`src/rtl/uart_tx_fifo_drain_if.sv`:
```
// FIFO read-side handshake between the 4-deep byte FIFO and its draining UART transmitter.
// master = the reader that issues pops; slave = the FIFO that presents show-ahead data.
interface uart_tx_fifo_drain_if;
    logic [7:0] fifo_rdata;
    logic       fifo_empty;
    logic       fifo_rd_en;

    modport master (input fifo_rdata, input fifo_empty, output fifo_rd_en);
    modport slave  (output fifo_rdata, output fifo_empty, input fifo_rd_en);
endinterface

```
`src/rtl/uart_tx_fifo_drain.sv`:
```
// UART transmitter that drains a show-ahead byte FIFO, sending 8 data bits LSB-first plus 1 or 2 stop bits.
// Define UART_TX_PARITY_EN to insert a parity bit (even or odd, selected by PARITY_ODD) between data and stop.
module uart_tx_fifo_drain #(
    parameter int CLK_FREQ   = 100_000_000,
    parameter int BAUD       = 9600,
    parameter int STOP_BITS  = 1,
    parameter int PARITY_ODD = 0
) (
    input  logic                       clk,
    input  logic                       reset,
    input  logic                       en,
    uart_tx_fifo_drain_if.master       fifo,
    output logic                       tx,
    output logic                       tx_busy,
    output logic                       tx_done
);
    localparam int DIV   = CLK_FREQ / BAUD;
    localparam int CNT_W = (DIV > 1) ? $clog2(DIV) : 1;

    localparam logic [CNT_W-1:0] BAUD_LAST = CNT_W'(DIV - 1);
    localparam logic [2:0]       STOP_LAST = 3'(STOP_BITS - 1);

    // Bad parameter sets are rejected at elaboration rather than producing a wrong line rate.
    if (DIV < 2) begin : g_bad_div
        $error("uart_tx_fifo_drain: CLK_FREQ/BAUD must be at least 2");
    end
    if (STOP_BITS != 1 && STOP_BITS != 2) begin : g_bad_stop
        $error("uart_tx_fifo_drain: STOP_BITS must be 1 or 2");
    end
    if (PARITY_ODD != 0 && PARITY_ODD != 1) begin : g_bad_parity
        $error("uart_tx_fifo_drain: PARITY_ODD must be 0 or 1");
    end

`ifdef UART_TX_PARITY_EN
    typedef enum logic [2:0] {IDLE, START, DATA, PARITY, STOP} state_t;
    localparam logic PARITY_SENSE = 1'(PARITY_ODD);
`else
    typedef enum logic [2:0] {IDLE, START, DATA, STOP} state_t;
`endif

    state_t           state, state_n;
    logic [CNT_W-1:0] baud_cnt, baud_n;
    logic [2:0]       bit_cnt, bit_n;
    logic [7:0]       shift_reg, shift_n;
    logic             tx_n;
    logic             pop;
    logic             done;
    logic             baud_last;
`ifdef UART_TX_PARITY_EN
    logic [7:0]       data_byte, data_n;
`endif

    assign baud_last = (baud_cnt == BAUD_LAST);

    // NOTE: every variable gets a default before the case so no path can infer a latch.
    always_comb begin
        state_n = state;
        baud_n  = baud_cnt + 1'b1;
        bit_n   = bit_cnt;
        shift_n = shift_reg;
        pop     = 1'b0;
        done    = 1'b0;
`ifdef UART_TX_PARITY_EN
        data_n  = data_byte;
`endif
        case (state)
            IDLE: begin
                baud_n = '0;
                bit_n  = '0;
                // Reset gates the pop so the FIFO is never read while the block is held.
                if (!reset && en && !fifo.fifo_empty) begin
                    pop     = 1'b1;
                    shift_n = fifo.fifo_rdata;
`ifdef UART_TX_PARITY_EN
                    data_n  = fifo.fifo_rdata;
`endif
                    state_n = START;
                end
            end
            START: begin
                if (baud_last) begin
                    baud_n  = '0;
                    bit_n   = '0;
                    state_n = DATA;
                end
            end
            DATA: begin
                if (baud_last) begin
                    baud_n  = '0;
                    shift_n = {1'b0, shift_reg[7:1]};
                    if (bit_cnt == 3'd7) begin
                        bit_n   = '0;
`ifdef UART_TX_PARITY_EN
                        state_n = PARITY;
`else
                        state_n = STOP;
`endif
                    end else begin
                        bit_n = bit_cnt + 3'd1;
                    end
                end
            end
`ifdef UART_TX_PARITY_EN
            PARITY: begin
                if (baud_last) begin
                    baud_n  = '0;
                    bit_n   = '0;
                    state_n = STOP;
                end
            end
`endif
            STOP: begin
                if (baud_last) begin
                    baud_n = '0;
                    if (bit_cnt == STOP_LAST) begin
                        done    = 1'b1;
                        state_n = IDLE;
                    end else begin
                        bit_n = bit_cnt + 3'd1;
                    end
                end
            end
            default: begin
                baud_n  = '0;
                bit_n   = '0;
                state_n = IDLE;
            end
        endcase

        // The line level is derived from the state being entered so tx itself can be a flop.
        case (state_n)
            START:   tx_n = 1'b0;
            DATA:    tx_n = shift_n[0];
`ifdef UART_TX_PARITY_EN
            PARITY:  tx_n = ^data_byte ^ PARITY_SENSE;
`endif
            default: tx_n = 1'b1;
        endcase
    end

    // NOTE: sequential state uses non-blocking assignments so every flop samples pre-edge values.
    always_ff @(posedge clk) begin
        if (reset) begin
            state     <= IDLE;
            baud_cnt  <= '0;
            bit_cnt   <= '0;
            shift_reg <= '0;
            tx        <= 1'b1;
`ifdef UART_TX_PARITY_EN
            data_byte <= '0;
`endif
        end else begin
            state     <= state_n;
            baud_cnt  <= baud_n;
            bit_cnt   <= bit_n;
            shift_reg <= shift_n;
            tx        <= tx_n;
`ifdef UART_TX_PARITY_EN
            data_byte <= data_n;
`endif
        end
    end

    assign fifo.fifo_rd_en = pop;
    assign tx_busy         = (state != IDLE);
    assign tx_done         = done;
endmodule

```
`src/flat_wrapper.sv`:
```
// flat-port wrapper written by rule: the top's interface ports become plain ports
module uart_tx_fifo_drain_flat 
#(
    parameter int CLK_FREQ   = 100_000_000,
    parameter int BAUD       = 9600,
    parameter int STOP_BITS  = 1,
    parameter int PARITY_ODD = 0
)
  (clk, reset, en, tx, tx_busy, tx_done, fifo_fifo_rdata, fifo_fifo_empty, fifo_fifo_rd_en);
  uart_tx_fifo_drain_if fifo_i ();
  input  logic clk;
  input  logic reset;
  input  logic en;
  output logic tx;
  output logic tx_busy;
  output logic tx_done;
  input wire logic [$bits(fifo_i.fifo_rdata)-1:0] fifo_fifo_rdata;
  input wire logic [$bits(fifo_i.fifo_empty)-1:0] fifo_fifo_empty;
  output wire logic [$bits(fifo_i.fifo_rd_en)-1:0] fifo_fifo_rd_en;
  assign fifo_i.fifo_rdata = fifo_fifo_rdata;
  assign fifo_i.fifo_empty = fifo_fifo_empty;
  assign fifo_fifo_rd_en = fifo_i.fifo_rd_en;
  uart_tx_fifo_drain #(.CLK_FREQ(CLK_FREQ), .BAUD(BAUD), .STOP_BITS(STOP_BITS), .PARITY_ODD(PARITY_ODD)) u_core (.clk(clk), .reset(reset), .en(en), .fifo(fifo_i), .tx(tx), .tx_busy(tx_busy), .tx_done(tx_done));
endmodule
```
`config.mk`:
```
export PLATFORM = ihp-sg13g2
export DESIGN_NAME = uart_tx_fifo_drain_flat
export DESIGN_NICKNAME = d
export VERILOG_FILES = /design/src/rtl/uart_tx_fifo_drain_if.sv /design/src/rtl/uart_tx_fifo_drain.sv /design/src/flat_wrapper.sv
export SDC_FILE = /design/constraint.sdc
export NUM_CORES = 1
export LEC_CHECK = 0
export BUFFER_PORTS_ARGS = -buffer_cell sg13g2_buf_2
export CAP_MARGIN = 0
export CORE_UTILIZATION = 40
export CTS_CLUSTER_SIZE = 8
export DETAILED_ROUTE_END_ITERATION = 12
export GPL_TIMING_DRIVEN = 0
export SLEW_MARGIN = 30
export SYNTH_ARGS = -nofsm -noshare
export SYNTH_HDL_FRONTEND = slang
export SYNTH_SLANG_ARGS = --single-unit
```
`constraint.sdc`:
```
create_clock -name clk -period 1.2 [get_ports clk]
set_input_delay 0.18 -clock clk [delete_from_list [all_inputs] [get_ports clk]]
set_output_delay 0.18 -clock clk [all_outputs]
set_load 0.1 [all_outputs]
```
---- After elaboration in Yosys (flattened, before gate mapping) ----
Index checks and enable logic that the tools add are counted.
cells by class
  $add $sub $neg .......................... 2
  eq/ne operators ......................... 12
  mux-type cells .......................... 22
  bitwise gates (word level) .............. 1
  reductions and logical operators ........ 12
operators by type and width
  operator                                             number
  2-to-1 mux 3 bit                                     11
  2-to-1 mux 8 bit                                     2
  one-hot mux 8 bit (2 select lines)                   1
  adder 14 x 1 -> 14 bit, second input constant        1
  equality test 14 bit, second input constant          1
  one-hot mux 3 bit (4 select lines)                   1
  equality test 3 x 2 -> 1 bit, second input constant  3
  one-hot mux 3 bit (3 select lines)                   1
  != test 2 x 1 -> 1 bit, second input constant        4
  equality test 3 x 1 -> 1 bit, second input constant  2
  logical NOT 3 bit                                    2
  OR reduction 3 bit                                   2
  2-to-1 mux 1 bit                                     5
  AND reduction 4 bit                                  1
  adder 3 x 1 -> 3 bit, second input constant          1
  equality test 3 bit, second input constant           1
  AND reduction 3 bit                                  1
  nonzero test 3 bit                                   1
  logical AND 1 bit                                    2
  logical NOT 1 bit                                    2
  != test 2 bit, second input constant                 1
  one-hot mux 1 bit (2 select lines)                   1
  nonzero test 2 bit                                   1
  NOT 1 bit                                            1
word-level totals
  register bits ........................... 29
  input port bits ......................... 12
  output and inout bits ................... 4
  word-level logic and storage cells ...... 55

---- Depth between registers and ports, before layout ----
Gate-level depths: netlist (run 1).
  word-level depth ........................ 7
  mapped depth ............................ 8
  mapped depth without buffers ............ 7

---- Worst setup path before layout (run 1) ----
No wires, ideal clock.
  path type ............................... register -> output
  start ................................... register u_core.baud_cnt[0]
  end ..................................... output tx_done
  arrival time ............................ 1.280 ns
  data required time ...................... 1.020 ns
  setup slack ............................. -0.260 ns
  cell stages (with the launch flop) ...... 8
  path buffers ............................ 3
  path through ............................ dfrbpq_1 -> and4_1 -> buf_4 -> and4_1 -> buf_8 -> and2_1 -> buf_8 -> and3_1
on the way
  longest elaborated chain between the ends .. 3
ends and longest elaborated chain
  item                      line                       RTL
  start: declaration        uart_tx_fifo_drain.sv:42   logic [CNT_W-1:0] baud_cnt, baud_n;
  start signal: assignment  uart_tx_fifo_drain.sv:154  baud_cnt <= baud_n;
  equality test 14 bit      uart_tx_fifo_drain.sv:53   assign baud_last = (baud_cnt == BAUD_LAST);
  2-to-1 mux 1 bit          uart_tx_fifo_drain.sv:113  if (baud_last) begin
  2-to-1 mux 1 bit          uart_tx_fifo_drain.sv:66   case (state)
  end: declaration          flat_wrapper.sv:16         output logic tx_done;
Every way passes these cells.

---- Final worst setup path (run 1) ----
  start ................................... register u_core.state[0]
  end ..................................... register u_core.tx
on the way
  longest elaborated chain between the ends .. 5
  elaborated cells on any way between the ends .. 15
  those cells by class .................... eq/ne (5); mux (9); reduce/logical (1)
ends and longest elaborated chain
  item                                                                          line                                                 RTL
  start: declaration                                                            uart_tx_fifo_drain.sv:41                             state_t state, state_n;
  start signal: assignment                                                      uart_tx_fifo_drain.sv:153                            state <= state_n;
  2-to-1 mux 3 bit (on tied branches)                                           uart_tx_fifo_drain.sv:115, uart_tx_fifo_drain.sv:91
  2-to-1 mux 3 bit (on tied branches)                                           uart_tx_fifo_drain.sv:113, uart_tx_fifo_drain.sv:88
  one-hot mux 3 bit (4 select lines)                                            uart_tx_fifo_drain.sv:66
  equality test 3 x 2 -> 1 bit or equality test 3 x 1 -> 1 bit (tied branches)  uart_tx_fifo_drain.sv:131                            case (state_n)
  one-hot mux 1 bit (2 select lines) *                                          uart_tx_fifo_drain.sv:131
  end signal: assignment                                                        uart_tx_fifo_drain.sv:157                            tx <= tx_n;
  end: declaration                                                              uart_tx_fifo_drain.sv:13                             output logic tx,
Mark *: on every way between the ends. The rest lies on a longest branch, timed or not.
A chain may end at the register's enable or synchronous reset.

==> results of run 1 <==
## power groups by stage
| stage | Combinational (W) | Sequential [W] | Clock (W) |
|---|---|---|---|
| 6_report | 0.0000974 | 0.00127 | 0.000383 |
| 5_1_grt | 0.000107 | 0.00127 | 0.000437 |
| 4_1_cts | 0.0000961 | 0.00127 | 0.000397 |
| 3_5_place_dp | 0.0000893 | 0.00129 | 0 |
| 3_3_place_gp | 0.0000858 | 0.00129 | 0 |
| 2_1_floorplan | 0.0000559 | 0.00130 | 0 |
## cell usage after synthesis, types with 4 or more instances
master	number
xor2_1	5
a21oi_1	12
buf_8	4
and2_1	4
nand2_1	12
nand2b_1	5
a22oi_1	10
dfrbpq_1	28
nor2_1	18
xnor2_1	8
inv_1	9
nand3_1	10
nor3_1	7
## per-layer routing
metal | share of wire [%] | GRT usage, % | routed length (µm)
Metal4 | 1.6 | 0 | 75
Metal2 | 58 | 13.0 | 2640
Metal5 | 0 | 0 | 0
Metal3 | 41 | 6.99 | 1870
## kinds of logic (layout without fill, tap and decap cells)
group                  Yosys count  count (layout)  share of synthesized area, %
AND/OR/NAND/NOR                 74              74                          24.6
AO/OA/AOI/OAI                   29              29                          10.9
flip-flops                      28              28                          49.8
buffers and inverters           19              61                          7.64
XOR/XNOR                        13              13                          6.85
other                            1              28                         0.263
## critical path: cells and delay by family (launching register included)
kind | cells | cell delay (ps)
AND/OR/NAND/NOR | 3 | 490
buffers and inverters | 3 | 310
flip-flops | 1 | 190
AO/OA/AOI/OAI | 2 | 200
## final timing paths
kind / slack (ps) / end / start / cells after the start
worst min-delay path: 170 / u_core.shift_reg[7] / fifo_fifo_rdata[7] / 3
worst max-delay path: -120 / u_core.tx / u_core.state[0] / 8
worst min register to register: 300 / u_core.shift_reg[2] / u_core.shift_reg[2] / 2
worst max register to register: -120 / u_core.tx / u_core.state[0] / 8
## per-stage QoR
| step | hold WS [ps] | instance area [µm²] | utilization (%) | setup WS (ps) | total power, W |
|---|---|---|---|---|---|
| 5_1_grt | 167 | 3410 | 52.1 | -191 | 0.00181 |
| 4_1_cts | 164 | 3450 | 52.6 | -302 | 0.00177 |
| 3_3_place_gp | 269 | 3110 | 47.5 | -224 | 0.00138 |
| 2_1_floorplan | 256 | 2980 | - | -104 | 0.00135 |
| 3_5_place_dp | 275 | 3150 | 48.1 | -263 | 0.00138 |
| 6_report | 168 | 3410 | 52.1 | -120 | 0.00175 |
## final cells by class
type / instances / share of cell area [%]
tie cells: 28 / 5.95
repair buffers: 37 / 11.2
inverters: 9 / 1.65
multi-input cells: 116 / 34.9
plain buffers: 7 / 3.19
flip-flops and latches: 28 / 40.4
clock buffers: 8 / 2.76
## what timing repair did
| action | 4_1_cts | 5_1_grt |
|---|---|---|
| resized for setup | 13 | 3 |
| pin swaps | 6 | 3 |
| setup endpoints to repair | 26 | 28 |
| setup buffers | 14 | 3 |
==> impl_summary.md, run 1 <==
Hold path
The path class of the lowest-slack min-delay path is primary input to flop.

Placement
The detailed-placement wirelength estimate is around 3300 µm. The cell total after placement is roughly 210. The number of buffer cells added on primary ports is 14. The congestion estimate from routability-driven global placement came to approximately 0.44.

Synthesis
The cell area that synthesis handed to floorplanning was roughly 0.0028 mm². By area the synthesized netlist is led by dfrbpq_1, nor2_1, xnor2_1, a21oi_1, a22oi_1. The synthesized design devotes to its leading area cell type 49.8% of total area. The leading area contributor after synthesis is dfrbpq_1. The portion of the post-synthesis area used by sequential elements is between 40 and 50%.

The number of warning messages in the yosys log is 1. The register bit total from synthesis is 28. The number of distinct library cells after synthesis is 33. A synthesized cell averages around 17 µm². The gate count after technology mapping is ~160. The primary flip-flop cell chosen by synthesis mapping is dfrbpq_1.

Timing
Of the available clock period, the critical path in the final layout requires 110%. The final-report max-slew violation count is 0. The headroom to the max-slew limit is between 80% and 90%. Setup violations remaining at the end of the flow were counted as 13. Summed over all failing endpoints, the final setup total negative slack is -608 ps. The worst path in the final design needs a cycle of 1320 ps, including I/O delays and setup. The worst clock skew is ~5.2 ps.

The maximum frequency from static timing analysis is 757 MHz. The transition time at the pin with the least slew margin is around 250 ps. Setup repair after global routing could not meet its margin everywhere. The number of max-fanout violations in the final report is 0. After layout, the worst setup slack is -120 ps. The hold violation count in the final report is 0.

GRT
Entering global routing, the biggest net connects 9 pins. Global routing consumed, over all layers together, about 4.8% of the routing resources. The number of global-route vias before repair is roughly 1300. The number of antenna violations at the first check in global routing is 0. For this run the aggregate overflow at the end of global routing stands at 0. The global-route wire length before repair is ~7500 µm.

Detailed routing
Dividing the detail-routed wire length by the instance count gives roughly 20 µm. Once detail routing completed, the nets flagged for antenna violations numbered 0. For this run, the detailed router's first-pass iteration total came to 4.

After detailed routing, the number of remaining DRC violations is 0. For this block, the routed nets add up to 4590 µm of wire. The first routing iteration left between 80 and 90 violations. Using the TritonRoute via totals, the vias-per-cell ratio works out to 5.47. The via count of the routed design is around 1300.

Worst setup path
The start-to-end type of the worst setup path is flop to flop. The worst setup path is captured at a flop. The critical path goes through buf_2, buf_1, nand2b_1, nor4_2, and2_2, buf_8, a221oi_1, a22oi_1. At the worst endpoint, the required time is 1260 ps. STA puts the critical path data arrival time at 1380 ps. The critical path's largest stage delay is ~190 ps. Along the worst path, the maximum fanout reaches 8. The cell with the biggest individual delay on the critical path is dfrbpq_1. STA classifies the critical path startpoint as a flop.

Clocking
The H-tree depth is 2. The CTS tree is built. The post-cts hold buffer count is 0.

In this run the deepest clock path goes through 2 buffers. The clock transition at the register clock pins on the worst setup and hold paths after CTS is roughly 50 ps. The later-pin clock latency in the skew report is 200 ps. The library cell used as clock root buffer is buf_4.

The total clock buffers created by CTS is 5. The clock net in this run drives a total of 28 sinks.

Flow run
The number of maximum-capacitance violations is 0.

Floorplanning
For this configuration, the core starts out at a cell density of between 40% and 50%. The die covers between 0.01 and 0.015 mm². The area of the placeable core is 0.00655 mm².

The die is between 100 and 150 µm tall. The overall die width is roughly 120 µm. The number of primary I/O pins is 16. The flow inserted 0 tap cells.

The total number of placement rows is 21.

Pwr
The leakage component of the power is ~210 nW. The ratio of total power to cell area is 514 mW/mm². The share of total power dissipated in sequential elements is between 70% and 80%. Per report_power, the clock group accounts for between 20% and 30% of the total. The internal power consumption is approximately 0.0015 W. The share of total power in combinational logic is 5.6%. The switching power as a share of total power is between 10% and 20%. The analysis attributes to net switching a power of 0.000265 W. The largest vdd supply drop is roughly 5700 µV.

Finish
Leaving out fill and tap cells, the most frequent cells in the layout are tiehi, dfrbpq_1, buf_1. The library cell used most frequently in the layout, excluding fill and tap cells, is tiehi. The antenna diode count is 0. The register with the most flip-flops in the layout has 14 of them. The sequential cells in the finished layout cover a total of about 0.0014 mm². Summing all multi-input logic gate instances after layout gives approximately 0.0012 mm². The total of fill cells in the finished design is slightly below 400. The finished layout holds roughly 230 standard cells, fillers aside. The final layout contains 244 nets. The area growth from synthesis to layout is 23.8%. The fraction of final layout cells with drive strength greater than 1 is between 10% and 20%.

Status
The final reports fail on negative setup slack. The run finished, with violations left.
No activity file was read; power rests on OpenSTA's default activity.
==> run 2: changes to the inputs <==
- CORE_UTILIZATION: 40 -> 50
- PLACE_DENSITY: unset -> 0.73
==> impl_summary.md, run 2 (synthesis gave the netlist of run 1 again) <==
Status
The flow ran to the end, but the final reports show violations. The final reports fail on negative setup slack.

Pwr
The leakage component of the power is 129 nW. VDD sags by at most 5640 µV. The overall power of the completed layout is ~0.0018 W.

Power spread over the standard cell area amounts to around 500 mW/mm².

GRT
The first global-routing pass estimated 8390 µm of wire. The total congestion overflow after global routing is 0. Global routing used about 6.3% of the available tracks across all layers. The number of antenna violations at the first check in global routing was 0. Entering global routing, the biggest net connects 9 pins. The number of global-route vias before repair was roughly 1400.

Finish
The fraction of the core area covered by cells at the end of the flow is between 60% and 70%. The most common cell after layout, fill and taps aside is buf_1. Summing all multi-input logic gate instances after layout gives approximately 0.0012 mm². The final net count is ~260. The count of cells in the finished layout, fillers not included, comes to between 200 and 250. The post-route netlist has between 20 and 25% of its cells at a drive strength greater than 1. Leaving out fill and tap cells, the most frequent cells in the layout are buf_1, tiehi, dfrbpq_1.

The synthesis-to-finish area growth is 29.1%. The sequential cells in the finished layout cover a total of around 0.0014 mm². The antenna diode count is 0. The register with the most flip-flops in the layout has 14 of them.

The filler cells instantiated in the layout total 257.

Timing
The worst clock skew is 5.96 ps. The share of the clock period used by the worst path is 109%. Setup repair after global routing could not meet its margin everywhere. In this run the tightest slew margin relative to its limit is roughly 89%. The transition time at the pin with the least slew margin is between 200 and 300 ps. The hold violation count in the final report is 0. Counting I/O delays and the setup requirement, the final critical path takes 1310 ps. For the final routed database, the setup TNS stands at -186 ps. The maximum frequency from static timing analysis is between 700 and 800 MHz.

The post-layout worst setup margin is -109 ps. Setup violations remaining at the end of the flow were counted as 5. The number of max-fanout violations in the final report was 0.

The final-report max-slew violation count is 0.

Worst setup path
The start-to-end type of the worst setup path is flop to primary output. The cell family contributing the most delay on the critical path is simple AND/OR/NAND/NOR gates. The setup check on the worst reg-to-reg path leaves a slack of -30 ps. The required time reported for the critical path endpoint is 1020 ps.

Along the worst path, the maximum fanout reaches 4. The worst setup path is launched from a flop. The buffers plus inverters on the worst setup path is 1.

The worst setup path is captured at a primary output. The worst path arrival time is approximately 1100 ps. The cell with the biggest individual delay on the critical path is dfrbpq_1. For this run, the slowest stage of the critical path takes 210 ps.

Traced cell by cell, the critical path runs through nand2b_1, nor3_2, and2_2, and3_2, buf_16.

Detailed routing
The via density per instance is 5.47. The via count of the routed design is between 1000 and 1500. The number of remaining DRC errors is 0. Wires add up to 5020 µm. In this run, the number of DRC markers left after iteration 0 of detailed routing was between 90 and 100. Once detail routing completed, the nets flagged for antenna violations numbered 0. After detailed routing, the average wire length per cell comes to 20.6 µm. Before antenna repair, the detailed router went through 4 iterations.

Clocking
The library cell used as clock root buffer is buf_4. The number of sinks on the clock net is 28. TritonCTS built the clock tree.

The later-pin clock latency in the skew report is about 200 ps. The H-tree depth is 2. Counting the buffers created by CTS gives 5. After clock tree synthesis, the clock-pin slew on the worst setup and hold paths is around 50 ps. The maximum clock insertion buffer count is 2.

Placement
In this run, placement finished with an instance count of 211. Detailed placement ended at an HPWL of about 3400 µm. At the end of routability-driven placement, the weighted congestion stood at between 0.4 and 0.5. The setup slack at placement is -269 ps. The number of buffer cells added on primary ports is 14.

Floorplanning
The die is between 100 and 150 µm tall. The number of tap instances is 0. The overall die width is 109 µm. The area of the placeable core is around 0.0053 mm². The total number of placement rows is 19. The number of primary I/O pins is 16. The die area is ~0.012 mm². The initial standard-cell utilization of the core is just over 50%.

Hold path
The tightest min-delay check is of the primary input to flop type.

Flow run
Across the run, the number of max-cap violations was 0.
-- run 2: cell types whose count changed in the layout (fill, tap and decap cells not counted), sizes merged --
cell / delta
buf: +11
-- run 2: area by class of cell --
class	instances	area share [%]
flip-flops and latches	28	38.8
clock buffers	8	2.65
inverters	9	1.58
multi-input cells	116	33.5
plain buffers	7	3.06
tie cells	28	5.71
repair buffers	48	14.7
-- run 2: metrics by stage --
step	cell area, µm²	hold WS, ps
floorplan	2980	256
global placement	3110	268
detailed placement	3150	272
CTS	3600	143
global route	3560	137
finish	3560	153
-- run 2: report_power, final --
part / internal, W / switching [W]
logic: 0.0000430 / 0.0000646
registers: 0.00127 / 0.00000376
clock network: 0.000183 / 0.000207
-- run 2: per-layer routing --
| metal | wire length, µm | GRT usage, % |
|---|---|---|
| Metal2 | 2790 | 18.0 |
| Metal3 | 1890 | 8.20 |
| Metal4 | 339 | 0.202 |
| Metal5 | 1 | 0 |
-- run 2: worst register-to-register path, stage delays in order (launching register included) --
cell and delay [ps]:
dfrbpq_2 210, and4_1 180, and4_1 150, buf_1 90
buf_8 80, nand2_2 60, buf_8 90, a221oi_1 150
a21oi_1 100
-- run 2: final timing paths --
check                           cells after the start           startpoint                  end
worst max register to register                      8   u_core.baud_cnt[1]      u_core.state[0]
worst max-delay path                                5   u_core.baud_cnt[6]              tx_done
worst min register to register                      2  u_core.shift_reg[3]  u_core.shift_reg[3]
worst min-delay path                                3   fifo_fifo_rdata[7]  u_core.shift_reg[7]
-- run 2: repair_timing --
item	4_1_cts	5_1_grt
setup endpoints to repair	23	28
hold buffers	0	0
pin swaps	9	6
resized for setup	23	6
gates cloned	0	0
setup buffers	24	7
==> run 3: changes to the inputs <==
- CELL_PAD_IN_SITES_DETAIL_PLACEMENT: unset -> 2
- CELL_PAD_IN_SITES_GLOBAL_PLACEMENT: unset -> 2
- CORE_UTILIZATION: 50 -> 35
- PLACE_DENSITY: 0.73 -> 0.75
==> impl_summary.md, run 3 (synthesis gave the netlist of run 1 again) <==
Timing
The worst clock skew is ~2.3 ps. The post-layout worst setup margin is -172 ps. The share of the clock period used by the worst path is 114%.

Setup violations remaining at the end of the flow were counted as 27. After routing, the total negative slack on setup checks comes to -1970 ps. The post-layout minimum cycle time is 1370 ps. The maximum frequency from static timing analysis is around 730 MHz. The final-report max-slew violation count is 0. The number of max-fanout violations in the final report came to 0.

The hold violation count in the final report was 0. Headroom to the max-slew limit came out at 90.8%. The transition time at the pin with the least slew margin is around 230 ps.

Setup repair after global routing could not meet its margin everywhere. Across all hold checks on the routed design, the worst slack comes to around 120 ps.

Clocking
The H-tree depth is 2. Clock-pin slew was measured on the worst setup and hold paths at approximately 50 ps. TritonCTS built the clock tree. For this design, the CTS-stage hold fixing added 0 buffers.

The later-pin clock latency in the skew report is approximately 200 ps. CTS placed an instance of buf_4 at the clock tree root. In this run the deepest clock path goes through 2 buffers. CTS saw 28 sinks. The total clock buffers created by CTS is 5.

Pwr
The leakage component of the power is between 200 and 300 nW. The largest vdd supply drop is roughly 3700 µV. The overall power of the completed layout is between 0.0015 and 0.002 W. Power spread over the standard cell area amounts to 489 mW/mm².

Floorplanning
The die area is 0.0153 mm². In this run the horizontal extent of the chip is between 100 and 150 µm. The die is about 120 µm tall.

The design received a total of 0 well taps at floorplan. In this run the count of I/O pins placed on the die edge is 16. The area of the placeable core is between 0.007 and 0.008 mm². Once the floorplan was initialized, standard cells occupied about 36% of the core. The total number of placement rows is 23.

Status
The run finished, with violations left. The checks that failed: negative setup slack.

GRT
Global routing finished with a remaining overflow of 0. The number of antenna violations at the first check in global routing is 0. The first global-routing pass estimated between 9000 and 10000 µm of wire.

The number of global-route vias before repair came to about 1400. Global routing used between 5 and 6% of the available tracks across all layers. Entering global routing, the biggest net connects 9 pins.

Worst setup path
The cell with the biggest individual delay on the critical path is dfrbpq_1. The largest single stage delay on the critical path is between 200 and 250 ps. The startpoint kind of the worst setup timing path is a flop. The start-to-end type of the worst setup path is flop to primary output.

STA classifies the critical path endpoint as a primary output. The worst path arrival time is ~1200 ps. The biggest fanout along the worst timing path is 4. The required time reported for the critical path endpoint is a little over 1000 ps. The critical path goes through nand2b_1, nor3_2, and2_2, and3_2, buf_16.

Detailed routing
The detail route stage leaves a number of antenna-violating nets equal to 0. The via count of the routed design is 1337. After the first detailed-routing iteration, the DRC count stood at 71. In the routed design, unresolved DRC markers number 0. The overall routed net length is ~6100 µm. The via density per instance is between 5 and 6. The total iterations of the first detailed-routing run is 4. Dividing the detail-routed wire length by the instance count gives about 25 µm.

Finish
The synthesis-to-finish area growth is 32.3%. The most common cell after layout, fill and taps aside is buf_1. In the final layout, the share of cells above drive strength 1 is 22.4%. The antenna diode count is 0. The number of flip-flops under the largest register name is 14. The top cell types in the final layout, fill and taps aside, are buf_1, tiehi, dfrbpq_1. The net count of the finished layout is between 200 and 300.

Flow run
The number of maximum-capacitance violations is 0.

Placement
The congestion estimate from routability-driven global placement came to 0.450. After legalization and detailed placement, the total HPWL measured between 4000 and 5000 µm. Port buffering added 14 buffers.

Hold path
The path class of the lowest-slack min-delay path is primary input to flop.
-- run 3: changes by cell type in the layout (fill, tap and decap cells not counted), sizes merged --
cell | before | now
buf | 63 | 65
-- run 3: final cells by class --
cell class	count	area, µm²
multi-input cells	116	1200
inverters	9	56.2
fillers	500	4030
flip-flops and latches	28	1380
plain buffers	6	99.8
repair buffers	51	611
tie cells	28	203
clock buffers	8	94.3
-- run 3: what timing repair did --
item                                    4_1_cts  5_1_grt
pin swaps                                    11       12
setup buffers                                21       12
gates resized for setup                      25       15
endpoints found under the setup margin       28       28
-- run 3: metal layers --
layer / global-route usage, % / wire (µm)
Metal2: 14.9 / 3640
Metal3: 7.78 / 2410
Metal4: 0 / 35
Metal5: 0 / 0
-- run 3: worst paths after layout --
path                                     startpoint                  end  slack (ps)  cells past startpoint
worst max-delay path             u_core.baud_cnt[4]              tx_done        -170                      5
worst min-delay path                          reset   u_core.baud_cnt[2]         120                      2
worst max register to register   u_core.baud_cnt[3]  u_core.shift_reg[4]        -110                      9
worst min register to register  u_core.shift_reg[3]  u_core.shift_reg[3]         310                      2
-- run 3: critical path, delay by kind of cell (launching register included) --
kind | cells | cell delay (ps)
buffers and inverters | 1 | 100
AND/OR/NAND/NOR | 4 | 690
flip-flops | 1 | 210
-- run 3: power by group --
part	switching, W	internal, W
logic	0.0000670	0.0000475
registers	0.00000457	0.00127
clock network	0.000211	0.000183
-- run 3: through the flow --
step           instances  instance area, µm²  worst slack [ps]  utilization, %
6_report             246                3650              -172            47.5
3_5_place_dp         211                3150              -302            41.1
4_1_cts              239                3580              -329            46.6
3_3_place_gp         205                3110              -240            40.5
5_1_grt              246                3650              -266            47.5
2_1_floorplan        191                2980              -104               -
